$ cat src/rtl/seg7_pkg.sv
// Shared constants for the 4-digit seven-segment scan driver.
// All codes are active-low, segment order {g,f,e,d,c,b,a}.
package seg7_pkg;
  localparam int NUM_DIGITS = 4;

  localparam logic [6:0] SEG_0 = 7'b1000000;
  localparam logic [6:0] SEG_1 = 7'b1111001;
  localparam logic [6:0] SEG_2 = 7'b0100100;
  localparam logic [6:0] SEG_3 = 7'b0110000;
  localparam logic [6:0] SEG_4 = 7'b0011001;
  localparam logic [6:0] SEG_5 = 7'b0010010;
  localparam logic [6:0] SEG_6 = 7'b0000010;
  localparam logic [6:0] SEG_7 = 7'b1111000;
  localparam logic [6:0] SEG_8 = 7'b0000000;
  localparam logic [6:0] SEG_9 = 7'b0010000;

  localparam logic [6:0] SEG_BLANK = 7'b1111111;
  localparam logic [6:0] SEG_DASH  = 7'b0111111;
  localparam logic [NUM_DIGITS-1:0] AN_OFF = 4'b1111;
endpackage

$ cat src/rtl/bcd_to_seg7.sv
// BCD to active-low seven-segment decode; non-BCD values show a dash.
module bcd_to_seg7
  import seg7_pkg::*;
(
  input  logic [3:0] bcd,
  output logic [6:0] seg
);
  always_comb begin
    seg = SEG_DASH;
    case (bcd)
      4'd0: seg = SEG_0;
      4'd1: seg = SEG_1;
      4'd2: seg = SEG_2;
      4'd3: seg = SEG_3;
      4'd4: seg = SEG_4;
      4'd5: seg = SEG_5;
      4'd6: seg = SEG_6;
      4'd7: seg = SEG_7;
      4'd8: seg = SEG_8;
      4'd9: seg = SEG_9;
      default: seg = SEG_DASH;
    endcase
  end
endmodule

$ cat src/rtl/seg7_scan_mux.sv
// Time-multiplexed 4-digit seven-segment driver with a per-frame snapshot,
// leading-zero blanking and a one-cycle anode-off guard at each digit change.
module seg7_scan_mux
  import seg7_pkg::*;
#(
  parameter int unsigned SCAN_DIV = 4
) (
  input  logic        clk_in,
  input  logic        reset_in,
  input  logic        enable_in,
  input  logic [15:0] digit_in,
  input  logic [3:0]  dp_in,
  input  logic        lzb_en_in,
  output logic [6:0]  seg_out,
  output logic [3:0]  an_out,
  output logic        dp_out
);
  localparam int DW = (SCAN_DIV > 2) ? $clog2(SCAN_DIV) : 1;

  logic [DW-1:0]                div_cnt;
  logic [1:0]                   scan_idx;
  logic [NUM_DIGITS-1:0][3:0]   snap_dig;
  logic [NUM_DIGITS-1:0]        snap_dp;

  logic       tick, frame_start, blank;
  logic [3:0] cur_dig;
  logic [6:0] dec_seg, seg_nxt;
  logic [3:0] an_nxt;
  logic       dp_nxt;

  assign tick        = (div_cnt == DW'(SCAN_DIV - 1));
  assign frame_start = (div_cnt == '0) && (scan_idx == 2'd0);
  assign cur_dig     = snap_dig[scan_idx];

  bcd_to_seg7 u_dec (.bcd(cur_dig), .seg(dec_seg));

  // A digit is blanked only if it and every more-significant digit are zero.
  always_comb begin
    blank = 1'b0;
    if (lzb_en_in) begin
      case (scan_idx)
        2'd3:    blank = (snap_dig[3] == 4'd0);
        2'd2:    blank = (snap_dig[3] == 4'd0) && (snap_dig[2] == 4'd0);
        2'd1:    blank = (snap_dig[3] == 4'd0) && (snap_dig[2] == 4'd0) &&
                         (snap_dig[1] == 4'd0);
        default: blank = 1'b0;
      endcase
    end
  end

  always_comb begin
    seg_nxt = blank ? SEG_BLANK : dec_seg;
    an_nxt  = AN_OFF;
    if (enable_in && (div_cnt != '0))
      an_nxt = AN_OFF ^ (4'b0001 << scan_idx);
    dp_nxt  = (an_nxt == AN_OFF) ? 1'b1 : ~snap_dp[scan_idx];
  end

  always_ff @(posedge clk_in) begin
    if (reset_in) begin
      div_cnt  <= '0;
      scan_idx <= 2'd0;
      snap_dig <= '0;
      snap_dp  <= '0;
      seg_out  <= SEG_BLANK;
      an_out   <= AN_OFF;
      dp_out   <= 1'b1;
    end else begin
      seg_out <= seg_nxt;
      an_out  <= an_nxt;
      dp_out  <= dp_nxt;
      if (enable_in) begin
        div_cnt <= tick ? '0 : div_cnt + 1'b1;
        if (tick)
          scan_idx <= scan_idx + 2'd1;
        // Snapshot only at frame start so one frame never mixes two values.
        if (frame_start) begin
          snap_dig <= digit_in;
          snap_dp  <= dp_in;
        end
      end
    end
  end
endmodule

$ cat config.mk
export PLATFORM = asap7
export DESIGN_NAME = seg7_scan_mux
export DESIGN_NICKNAME = d
export VERILOG_FILES = /design/src/rtl/seg7_pkg.sv /design/src/rtl/bcd_to_seg7.sv /design/src/rtl/seg7_scan_mux.sv
export SDC_FILE = /design/constraint.sdc
export NUM_CORES = 1
export LEC_CHECK = 0
export BUFFER_PORTS_ARGS = -buffer_cell BUFx2_ASAP7_75t_R
export CORE_UTILIZATION = 30
export CORNER = TC
export DETAILED_ROUTE_END_ITERATION = 10
export PLACE_DENSITY = 0.48
export SYNTH_ARGS = -nofsm -noshare
export SYNTH_HDL_FRONTEND = slang
export SYNTH_HIERARCHICAL = 1
export SYNTH_MINIMUM_KEEP_SIZE = 0
export SYNTH_SLANG_ARGS = --single-unit
export TNS_END_PERCENT = 10
$ cat constraint.sdc
# times in ps, capacitances in fF
create_clock -name clk_in -period 415 [get_ports clk_in]
set_input_delay 62.25 -clock clk_in [delete_from_list [all_inputs] [get_ports clk_in]]
set_output_delay 62.25 -clock clk_in [all_outputs]
set_load 5 [all_outputs]
# Word-level counts from Yosys, hierarchy flattened
# Memory sizes are Yosys's and may differ from the RTL's. A register that Yosys moved wholly into a read port is not among the register bits.
# Index checks and enable logic that the tools add are counted.
totals:
  register_bits: 29
  romBits: 112
  input_bits: 24
  output_inout_bits: 12
  memories: 1
memory_table:
  columns: ["name", "words", "width", "read_ports", "rd_ports_with_merged_regs", "wr", "line", "source"]
  rows:
  - ["(name not given)", 16, 7, 1, 1, 0, "bcd_to_seg7.sv:10", "case (bcd)"]
op_classes:
  addsub: 2
  n_lt_le_gt_ge: 1
  eq_ne: 5
  n_shift: 1
  n_mux: 8
  bitwise: 2
  n_reduce_logical: 14
ops:
  columns: ["operator", "count"]
  rows:
  - ["$logic_not 4->1", 3]
  - ["$bmux 4 s2", 1]
  - ["$mux 4", 2]
  - ["$eq 2x2->1 const B", 3]
  - ["$add 2x1->2 const B", 2]
  - ["$eq 4x4->1 const B", 1]
  - ["$logic_and 1x1->1", 4]
  - ["$logic_not 2->1", 2]
  - ["$not 4->4", 1]
  - ["$reduce_and 2->1", 2]
  - ["$reduce_or 2->1", 2]
  - ["$shl 1x2->4 const A", 1]
  - ["$lt 2x3->1 const B", 1]
  - ["$pmux 1 s3", 1]
  - ["$bmux 1 s2", 1]
  - ["$eq 2x1->1 const B", 1]
  - ["$mux 1", 2]
  - ["$mux 2", 1]
  - ["$reduce_bool 2->1", 1]
  - ["$not 1->1", 1]

# Depth between registers and ports, before layout
# Gate-level depths: netlist (run 1).
depth:
  ltp_word: 6
  mapped_depth: 9
  depth_no_buf: 8

# By module
# Netlist (run 1), hierarchy kept.
modules_own_cells:
  columns: ["module", "instances", "cells_each", "area_each_um2", "seq_area_each_um2"]
  rows:
  - ["seg7_scan_mux", 1, 179, 23.051, 10.498]
  - ["bcd_to_seg7", 1, 23, 2.114, 0.000]

# Worst setup path before layout (run 1)
# OpenSTA, ideal clock, no wires.
synth_path:
  path_type: "reg2reg"
  startpoint: "reg scan_idx[1]"
  endpoint: "reg seg_out[3]"
  setup_ps: 21.2
  arrival_time_ps: 288.0
  t_required_ps: 393.8
  setup_slack_ps: 105.8
  stages_incl_launch_ff: 10
  path_buffers: 1
  period_less_slack_ps: 309.2
  path_cell_list: "DFFHQNx1 BUFx3 NAND2x1 OA211x2 AO21x1 INVx1 AND4x1 OR4x1 NOR2x1 NAND2x1"
synth_via:
  word_cells_on_any_way: 8
  classes_between: "eq/ne (3); mux (4); reduce/logical (1)"
synth_rtl:
  columns: ["element", "line", "source"]
  rows:
  - ["start: declaration", "seg7_scan_mux.sv:21", "logic [1:0] scan_idx;"]
  - ["start signal: assignment", "seg7_scan_mux.sv:75", "scan_idx <= scan_idx + 2'd1;"]
  - ["$bmux 4 s2", "seg7_scan_mux.sv:33", "assign cur_dig = snap_dig[scan_idx];"]
  - ["$mux 4 (not written as such)", "seg7_scan_mux.sv:33", null]
  - ["via cur_dig[3]", "seg7_scan_mux.sv:26", "logic [3:0] cur_dig;"]
  - ["end: declaration", "seg7_scan_mux.sv:14", "output logic [6:0] seg_out,"]
# The timed path passes the listed nets, and every way through them passes these cells. The select of a mux whose other input is x is not followed.
# A chain may end at the register's enable or synchronous reset.

# Worst setup path in the final report (run 1)
# Same ends and word-level chain as after synthesis.

==> flow_metrics.py, run 1 <==
metrics = {
    "floorplanning": {
        "die_w_um": 11.16,
        "io_pins": 36,
        "die_h_um": 11.16,
        "num_rows": 33,
        "die_area_um2": 124.5,
        "start_util_pct": 30.95,
        "core_area_um2": 81.31,
    },
    "clocking": {
        "h-tree-depth": 2,
        "cts_inserted_buffers": 5,
        "clk_pin_slew_ps": 34,
        "cts.sinks": 36,
        "clk_latency_ps": 52,
        "cts_tree": "done",
        "postCtsSetupRepairBufs": 0,
        "clock-root-buffer": "BUFx2",
        "post_cts_resize_count": 0,
        "clockBufferDepth": 2,
        "cts_hold_buf": 0,
    },
    "sta": {
        "grt_setup_unrepaired": "false",
        "timing.fmax_ghz": 3.117,
        "hold_viol": 0,
        "min_period_over_period_pct": 77.32,
        "period_needed_ps": 320.9,
        "worst_slew_pin_slew_ps": 139.7,
        "slew_violations": 0,
        "setup_ws_ps": 94.13,
        "timing.slew.headroom_pct": 56.35,
        "setup_viol": 0,
        "finalClockSkew_ps": 3.993,
        "setup-tns-final_ps": 0,
        "whs_ps": 36.79,
    },
    "placement": {
        "place_congestion": 0.5311,
        "dpl_cell_area_um2": 28.71,
        "preCtsSetupSlack_ps": 99.61,
        "place_hpwl_um": 339.9,
        "place_inst": 294,
        "portBuffers": 35,
    },
    "logic_synthesis": {
        "avgSynthCellArea_um2": 0.1246,
        "async_flop_share_pct": 0,
        "yosys_register_bits": 36,
        "yosys.area.top_type": "DFFHQNx1",
        "synthCells": 202,
        "synthTopCellsByArea": "DFFHQNx1, OA211x2, NAND2x1",
        "synth_fa_ha_area_share_pct": 0,
        "yosys.area_share.simple_pct": 25.61,
        "synth-seq-area-share_pct": 41.71,
        "synth_compound_area_share_pct": 22.07,
        "synth.distinct_cells": 27,
        "synthXorXnorAreaFrac_pct": 0.6373,
        "ys.warnings.count": 33,
        "syn_nets": 226,
        "yosys-top-cells-count": "DFFHQNx1, INVx1, NAND2x1, OA211x2, AO21x1",
        "netlist_area_um2": 25.17,
        "synth_ff_type": "DFFHQNx1",
        "yosysTopAreaCellShare_pct": 41.71,
        "yosysMostFrequentCell": "DFFHQNx1",
        "synth_comb_area_leader": "simple AND/OR/NAND/NOR gates",
    },
    "detailed_routing": {
        "wl_per_cell_um": 1.522,
        "dr.pass1.iters": 2,
        "wl_m4_um": 37,
        "via_per_inst": 5.694,
        "m3_wirelength_um": 206,
        "first_iter_violations": 24,
        "m2_length_um": 202,
        "route.detailed.drc": 0,
        "wl_um": 458,
        "ant_nets": 0,
        "via_count": 1714,
    },
    "setup_path": {
        "worstReg2RegEnd": "seg_out[3]",
        "cpMaxStageDelayCell": "DFFHQNx1",
        "crit_chain": "BUFx3, NAND2x1, OA211x2, AO21x1, INVx1, AND4x1, OR4x1, NOR2x1, NAND2x1",
        "crit_path_end_kind": "flip-flop",
        "cp.arrival_ps": 359,
        "cp-start-kind": "flip-flop",
        "rr_worst_depth": 9,
        "cp_data_required_time_ps": 453,
        "rr_startpoint": "scan_idx[1]",
        "cpPeakStageDelay_ps": 55,
        "path_class": "reg -> reg",
        "cpMostUsedCell": "NAND2x1",
        "critPathMaxFanout": 24,
        "r2r_slack_ps": 94,
    },
    "worst_hold_path": {
        "holdPathEnd": "snap_dig[9]",
        "hp-class": "in -> reg",
        "whs_path_depth": 2,
        "min_from": "digit_in[9]",
    },
    "global_routing": {
        "grt_overflow_total": 0,
        "grt_pass1_vias": 1676,
        "grtUsageTotal_pct": 4.795,
        "grt_max_degree": 32,
        "grt_pass1_wl_um": 758,
    },
    "pwr": {
        "p_switching_uw": 68.33,
        "power.share.sequential_pct": 51.9,
        "power_leakage_nw": 23.83,
        "pwr_density_cell_nw_per_um2": 7872,
        "comb_power_share_pct": 24.4,
        "totalPowerFinal_uw": 230.7,
        "sw_frac_of_total_pct": 29.62,
        "peakVddDrop_v": 0.001590,
        "power_frac_clock_pct": 23.7,
        "internal_power_uw": 162.3,
    },
    "cells_and_area": {
        "area_delta_synth_final_pct": 16.45,
        "antenna_cells": 0,
        "regArea_um2": 10.50,
        "multi_input_area_um2": 12.16,
        "fin_nets": 259,
        "drive_above_1_share_pct": 34.04,
        "finalNonFillerCells": 301,
        "fin_area_um2": 29.31,
        "fill_cells": 440,
        "final_util_pct": 36.04,
    },
    "run_status": {
        "status": "finished, final reports clean",
    },
    "run": {
        "maxCapViolCount": 0,
    },
}
worst max path at each step:
stage          slack [ps]  cells past startpoint         from         end
6_report               94                      9  scan_idx[1]  seg_out[3]
5_1_grt                79                      9  scan_idx[1]  seg_out[0]
4_1_cts                96                      9  scan_idx[1]  seg_out[3]
3_5_place_dp          100                      9  scan_idx[1]  seg_out[3]
3_3_place_gp           99                      9  scan_idx[1]  seg_out[3]
2_1_floorplan         106                      9  scan_idx[1]  seg_out[3]
critical path, delay by kind of cell, from the launching register on:
| family | cells | cell delay, ps |
|---|---|---|
| buf+inv | 2 | 75 |
| flops | 1 | 55 |
| simple gates | 5 | 98 |
| compound gates | 2 | 73 |
per-layer routing:
| metal | track usage (%) | part of all wire (%) | up-vias |
|---|---|---|---|
| M5 | 1.391 | 2.6 | 0 |
| M4 | 2.515 | 8.1 | 17 |
| M3 | 8.843 | 45 | 67 |
| M7 | 0 | 0 | - |
| M2 | 10.73 | 44 | 893 |
| M6 | 0 | 0 | 0 |
| M1 | - | - | 737 |
flip-flops by register name (all words and copies together), names as in the netlist:
| signal | cells |
|---|---|
| snap_dig | 16 |
| seg_out | 7 |
| an_out | 4 |
| snap_dp | 4 |
| div_cnt | 2 |
| scan_idx | 2 |
| dp_out | 1 |
power groups by stage:
stage	Clock [mW]	Combinational, mW	Sequential, mW
final	0.0546	0.0563	0.120
after floorplan	0	0.0498	0.123
after detailed placement	0	0.0567	0.124
after global placement	0	0.0566	0.124
after global routing	0.0592	0.0597	0.120
after CTS	0.0559	0.0568	0.120
area by class of cell:
cell class                 count  share of cell area [%]
clock buffer                   7                   2.040
multi-input combinational    123                   41.49
inverter                      32                   4.776
timing repair buffer          37                   9.303
tap                           66                   6.567
sequential                    36                   35.82
kinds of logic (layout without fill, tap and decap cells):
kind of cell	count (synthesis)	after routing
AOI/OAI and AO/OA	53	53
xor gates and xnor gates	1	1
and+or+nand+nor	69	69
buffers and inverters	43	76
DFF	36	36
cells in the final DEF, fill, tap and decap left out:
cell	synthesis	routed
BUFx3	3	2
AO21x1	23	23
AND4x1	3	3
OR4x1	2	2
OA21x2	1	1
AND2x2	4	4
AOI21x1	1	1
DFFHQNx1	36	36
NAND2x2	1	1
AO221x1	1	1
OR3x1	6	6
NOR3x1	1	1
NOR2x1	12	12
BUFx4f	0	2
AND3x1	6	6
AND2x4	1	1
OR2x6	1	1
XNOR2x2	1	1
NAND2x1	28	28
OR2x2	2	2
AND5x1	2	2
BUFx2	6	40
OAI21x1	1	1
OA211x2	25	25
INVx1	32	32
AOI22x1	1	1
No activity file was read; power rests on OpenSTA's default activity.
==> run 2: changes to the inputs <==
--- a/config.mk
+++ b/config.mk
@@ -9,7 +9,7 @@
 export CORE_UTILIZATION = 30
 export CORNER = TC
 export DETAILED_ROUTE_END_ITERATION = 10
-export PLACE_DENSITY = 0.48
+export PLACE_DENSITY = 0.5
 export SYNTH_ARGS = -nofsm -noshare
 export SYNTH_HDL_FRONTEND = slang
 export SYNTH_HIERARCHICAL = 1
==> constraint.sdc (replaced) <==
# times in ps, capacitances in fF
create_clock -name clk_in -period 285 [get_ports clk_in]
set_input_delay 42.75 -clock clk_in [delete_from_list [all_inputs] [get_ports clk_in]]
set_output_delay 42.75 -clock clk_in [all_outputs]
set_load 5 [all_outputs]
==> run 2 against run 1 <==
Compared with the run above:
- global-route usage is 0.11 points lower
- critical endpoint unchanged
- clock-buffer cell count unchanged
- core utilization up 1.6 points
- setup slack worse by 90 ps
- largest power group unchanged
- cell area up 4.4%
- highest routed layer unchanged
==> flow_metrics.py, run 2 (synthesis gave the netlist of run 1 again) <==
metrics = {
    "sta": {
        "slew_violations": 0,
        "setup_viol": 0,
        "timing.slew.headroom_pct": 55.94,
        "setup_ws_ps": 4.123,
        "period_needed_ps": 280.9,
        "whs_ps": 15.26,
        "hold_viol": 0,
        "grt_setup_unrepaired": "true",
        "min_period_over_period_pct": 98.55,
        "finalClockSkew_ps": 4.357,
        "timing.fmax_ghz": 3.560,
        "setup-tns-final_ps": 0,
        "worst_slew_pin_slew_ps": 141.0,
    },
    "clocking": {
        "clockBufferDepth": 2,
        "clk_latency_ps": 53,
        "cts_tree": "done",
        "cts_inserted_buffers": 5,
        "cts.sinks": 36,
        "clk_pin_slew_ps": 36,
        "h-tree-depth": 2,
        "cts_hold_buf": 0,
        "clock-root-buffer": "BUFx2",
    },
    "cells_and_area": {
        "area_delta_synth_final_pct": 21.61,
        "top_register": "snap_dig",
        "fin_area_um2": 30.60,
        "largest_reg_flops": 16,
        "final_util_pct": 37.64,
        "fin_nets": 271,
        "antenna_cells": 0,
        "mostFrequentLayoutCell": "BUFx2",
        "finalNonFillerCells": 314,
        "drive_above_1_share_pct": 40.73,
        "final_cell_mix": "BUFx2, DFFHQNx1, INVx1, NAND2x1, OA211x2",
        "top_regs": "snap_dig x16, seg_out x7",
    },
    "setup_path": {
        "rr_worst_depth": 9,
        "crit_path_end_kind": "flip-flop",
        "r2r_slack_ps": 4,
        "rr_startpoint": "scan_idx[1]",
        "cp-start-kind": "flip-flop",
        "critPathMaxFanout": 5,
        "worstReg2RegEnd": "seg_out[3]",
        "path_class": "reg -> reg",
        "cp.arrival_ps": 335,
        "cp_data_required_time_ps": 339,
        "cpMaxStageDelayCell": "DFFHQNx1",
        "crit_chain": "BUFx6f, NAND2x1, OA211x2, AO21x2, OR2x6, AND2x4, OR4x1, NOR2x1, NAND2x1",
        "cpMostUsedCell": "NAND2x1",
        "cpPeakStageDelay_ps": 71,
    },
    "global_routing": {
        "grt_pass1_wl_um": 738,
        "grt_overflow_total": 0,
        "grt_pass1_vias": 1627,
        "grt_max_degree": 25,
        "grtUsageTotal_pct": 4.685,
    },
    "detailed_routing": {
        "route.detailed.drc": 0,
        "ant_nets": 0,
        "first_iter_violations": 18,
        "via_count": 1810,
        "dr.pass1.iters": 2,
        "wl_per_cell_um": 1.513,
        "via_per_inst": 5.764,
        "wl_um": 475,
    },
    "floorplanning": {
        "die_area_um2": 124.5,
        "num_rows": 33,
        "die_h_um": 11.16,
        "start_util_pct": 30.95,
        "die_w_um": 11.16,
        "io_pins": 36,
        "core_area_um2": 81.31,
    },
    "placement": {
        "dpl_cell_area_um2": 29.48,
        "place_congestion": 0.5109,
        "preCtsSetupSlack_ps": 5.207,
        "portBuffers": 35,
        "place_inst": 301,
        "place_hpwl_um": 348.4,
    },
    "worst_hold_path": {
        "whs_path_depth": 2,
        "holdPathEnd": "snap_dig[5]",
        "min_from": "digit_in[5]",
        "hp-class": "in -> reg",
    },
    "pwr": {
        "peakVddDrop_v": 0.002490,
        "power_leakage_nw": 26.24,
        "totalPowerFinal_uw": 347.4,
        "pwr_density_cell_nw_per_um2": 11350,
    },
    "run": {
        "maxCapViolCount": 0,
    },
    "run_status": {
        "status": "finished, final reports clean",
    },
}
## run 2: cell types whose count changed in the layout (fill, tap and decap cells not counted), sizes merged
cell,before,now
BUF,44,56
INV,32,33
## run 2: worst max path at each step
stage,startpoint,end,slack [ps],cells after the start
after floorplan,scan_idx[1],seg_out[3],-3,9
after global placement,scan_idx[1],seg_out[3],8,9
after detailed placement,scan_idx[1],seg_out[3],5,9
after CTS,scan_idx[1],seg_out[0],0.6,9
after global routing,scan_idx[1],seg_out[0],-6,9
final,scan_idx[1],seg_out[3],4,9
## run 2: what timing repair did
| action | CTS | global route |
|---|---|---|
| resized for setup | 0 | 3 |
| setup buffers | 0 | 3 |
| endpoints found under the setup margin | 0 | 4 |
## run 2: final cells by class
class                      count  area, µm²
fill                         446      50.71
multi-input combinational    123      12.22
sequential                    36      10.50
timing repair buffer          49      3.820
tap                           66      1.925
inverter                      32      1.473
clock buffer                   7     0.5978
clock inverter                 1    0.07290
## run 2: where the power goes
| part | total [mW] | switching, mW | leakage, nW | internal, mW |
|---|---|---|---|---|
| clock | 0.0842 | 0.0521 | 0.691 | 0.0320 |
| sequential | 0.174 | 0.00823 | 8.06 | 0.166 |
| combinational | 0.0890 | 0.0443 | 17.5 | 0.0446 |
## run 2: layer usage
metal  track usage (%)  share of wire (%)  wire length (µm)
M5               1.255                2.3                11
M3               8.467                 45               215
M7                   0                  0                 0
M6                   0                  0                 0
M4               2.613                8.8                42
M2               10.64                 43               206
## run 2: critical path: cells and delay by family (launching register included)
| kind | cells | cell delay (ps) |
|---|---|---|
| compound gates | 2 | 68 |
| buf+inv | 1 | 27 |
| flops | 1 | 71 |
| simple gates | 6 | 115 |
==> run 3: changes to the inputs <==
--- a/config.mk
+++ b/config.mk
@@ -5,11 +5,12 @@
 export SDC_FILE = /design/constraint.sdc
 export NUM_CORES = 1
 export LEC_CHECK = 0
-export BUFFER_PORTS_ARGS = -buffer_cell BUFx2_ASAP7_75t_R
+export CORE_ASPECT_RATIO = 0.5
 export CORE_UTILIZATION = 30
 export CORNER = TC
 export DETAILED_ROUTE_END_ITERATION = 10
-export PLACE_DENSITY = 0.5
+export DONT_BUFFER_PORTS = 1
+export PLACE_DENSITY = 0.46
 export SYNTH_ARGS = -nofsm -noshare
 export SYNTH_HDL_FRONTEND = slang
 export SYNTH_HIERARCHICAL = 1
==> constraint.sdc (replaced) <==
# times in ps, capacitances in fF
create_clock -name clk_in -period 285 [get_ports clk_in]
set_input_delay 42.75 -clock clk_in [delete_from_list [all_inputs] [get_ports clk_in]]
set_output_delay 42.75 -clock clk_in [all_outputs]
set_load 0.5 [all_outputs]
==> run 3 against run 2 <==
Compared with the run above:
- the run now ends with negative hold slack, negative setup slack unresolved
- sequential power about the same
- first-iteration DRC count up 67%
- final cell count down 11%
- sequential share of layout area grew 1.9 points
- critical path depth stayed put
- global-route usage is 0.38 points higher
- clock-buffer cell count is the same
- non-clock buffer count fell by 15
==> flow_metrics.py, run 3 (synthesis gave the netlist of run 1 again) <==
metrics = {
    "run_status": {
        "status": "finished with violations",
        "violations": "negative hold slack, negative setup slack",
    },
    "floorplanning": {
        "die_area_um2": 126.7,
        "die_w_um": 14.95,
        "core_area_um2": 80.15,
        "die_h_um": 8.476,
        "num_rows": 23,
        "start_util_pct": 31.40,
        "io_pins": 36,
    },
    "clocking": {
        "h-tree-depth": 2,
        "clock-root-buffer": "BUFx4",
        "clk_pin_slew_ps": 22,
        "cts_inserted_buffers": 5,
        "clockBufferDepth": 2,
        "cts_tree": "done",
        "cts.sinks": 36,
        "clk_latency_ps": 56,
    },
    "setup_path": {
        "cp.arrival_ps": 336,
        "crit_path_end_kind": "flip-flop",
        "r2r_slack_ps": -2,
        "cp-startpoint": "scan_idx[1]",
        "cp_data_required_time_ps": 334,
        "endpoint": "seg_out[3]",
        "rr_worst_depth": 9,
        "cp-start-kind": "flip-flop",
        "critPathMaxFanout": 8,
        "rr_startpoint": "scan_idx[1]",
        "worstReg2RegEnd": "seg_out[3]",
        "path_class": "reg -> reg",
    },
    "cells_and_area": {
        "area_delta_synth_final_pct": 15.30,
        "regArea_um2": 10.50,
        "drive_above_1_share_pct": 36.64,
        "final_cell_mix": "DFFHQNx1, INVx1, NAND2x1",
        "multi_input_area_um2": 12.22,
        "fin_nets": 256,
        "fin_area_um2": 29.01,
        "top_regs": "snap_dig x16, seg_out x7",
        "top_register": "snap_dig",
        "mostFrequentLayoutCell": "DFFHQNx1",
        "antenna_cells": 0,
        "largest_reg_flops": 16,
        "fill_cells": 421,
    },
    "sta": {
        "grt_setup_unrepaired": "true",
        "timing.fmax_ghz": 3.482,
        "timing.slew.headroom_pct": 56.81,
        "setup_viol": 1,
        "period_needed_ps": 287.2,
        "worst_slew_pin_slew_ps": 138.2,
        "hold_viol": 6,
        "whs_ps": -9.485,
        "min_period_over_period_pct": 100.8,
        "setup_ws_ps": -2.167,
        "finalClockSkew_ps": 3.984,
        "setup-tns-final_ps": -2.167,
        "slew_violations": 0,
    },
    "detailed_routing": {
        "wl_per_cell_um": 1.777,
        "dr.pass1.iters": 2,
        "wl_um": 494,
        "via_per_inst": 6.281,
        "via_count": 1746,
        "route.detailed.drc": 0,
        "ant_nets": 0,
        "first_iter_violations": 30,
    },
    "placement": {
        "place_congestion": 0.5203,
        "dpl_cell_area_um2": 26.35,
        "place_hpwl_um": 366.8,
        "portBuffers": 0,
    },
    "global_routing": {
        "grt_max_degree": 29,
        "grt_overflow_total": 0,
        "grt_pass1_wl_um": 782,
        "grtUsageTotal_pct": 5.065,
        "grt_pass1_vias": 1593,
    },
    "pwr": {
        "totalPowerFinal_uw": 347.8,
        "power_leakage_nw": 25.00,
        "pwr_density_cell_nw_per_um2": 11990,
        "peakVddDrop_v": 0.003687,
    },
    "run": {
        "maxCapViolCount": 0,
    },
    "worst_hold_path": {
        "hp-class": "in -> reg",
    },
}
run 3: cell types whose count changed in the layout (fill, tap and decap cells not counted):
cell / delta
BUFx10: +1
BUFx4f: -2
BUFx3: -1
INVx2: +1
BUFx4: +5
INVx3: -2
BUFx2: -18
run 3: what timing repair did:
item	in CTS	in global routing
hold buffers	17	4
resized for setup	0	1
pin swaps	3	2
hold endpoints to repair	23	10
setup endpoints to repair	1	3
setup buffers	2	1
cloned	1	0
run 3: worst max-delay path, cell delays in order, from the launching register on:
cell      delay (ps)
DFFHQNx1          65
BUFx6f            28
NAND2x1            9
OA211x2           35
AO21x2            36
OR2x6             31
AND2x4            19
OR4x1             34
NOR2x1            13
NAND2x1            9
run 3: report_power, final:
part	internal [mW]	switching (mW)	total, mW
clock	0.0499	0.0480	0.0979
sequential	0.167	0.00786	0.174
combinational	0.0407	0.0348	0.0754
run 3: how the worst min path moves through the flow:
stage	from	endpoint	cells after the start
2_1_floorplan	digit_in[0]	snap_dig[0]	1
3_3_place_gp	reset_in	seg_out[6]	2
3_5_place_dp	reset_in	seg_out[4]	2
4_1_cts	reset_in	seg_out[3]	2
5_1_grt	reset_in	seg_out[2]	2
6_report	reset_in	seg_out[2]	2
run 3: through the flow:
| stage | worst slack, ps | hold WS [ps] | util, % | instances |
|---|---|---|---|---|
| after CTS | -1.521 | -11.43 | 35.71 | 273 |
| after global routing | -7.441 | -10.97 | 36.20 | 278 |
| after detailed placement | 2.674 | 50.68 | 32.87 | 246 |
| after floorplan | -3.206 | 62.15 | - | 202 |
| after global placement | 6.635 | 50.64 | 32.87 | 246 |
| final | -2.167 | -9.485 | 36.20 | 278 |
run 3: layer usage:
layer / vias to the layer above / global-route usage [%] / wire length [µm]
M7: - / 0 / 0
M6: 0 / 0 / 0
M5: 0 / 1.884 / 16
M4: 19 / 2.585 / 44
M3: 82 / 7.473 / 171
M2: 914 / 12.99 / 261
M1: 731 / - / -
run 3: area by class of cell:
cell class                 count  area share [%]
clock buffer                   7           2.714
inverter                      32           5.025
multi-input combinational    123           42.11
sequential                    36           36.18
tap                           46           4.623
timing repair buffer          34           9.347
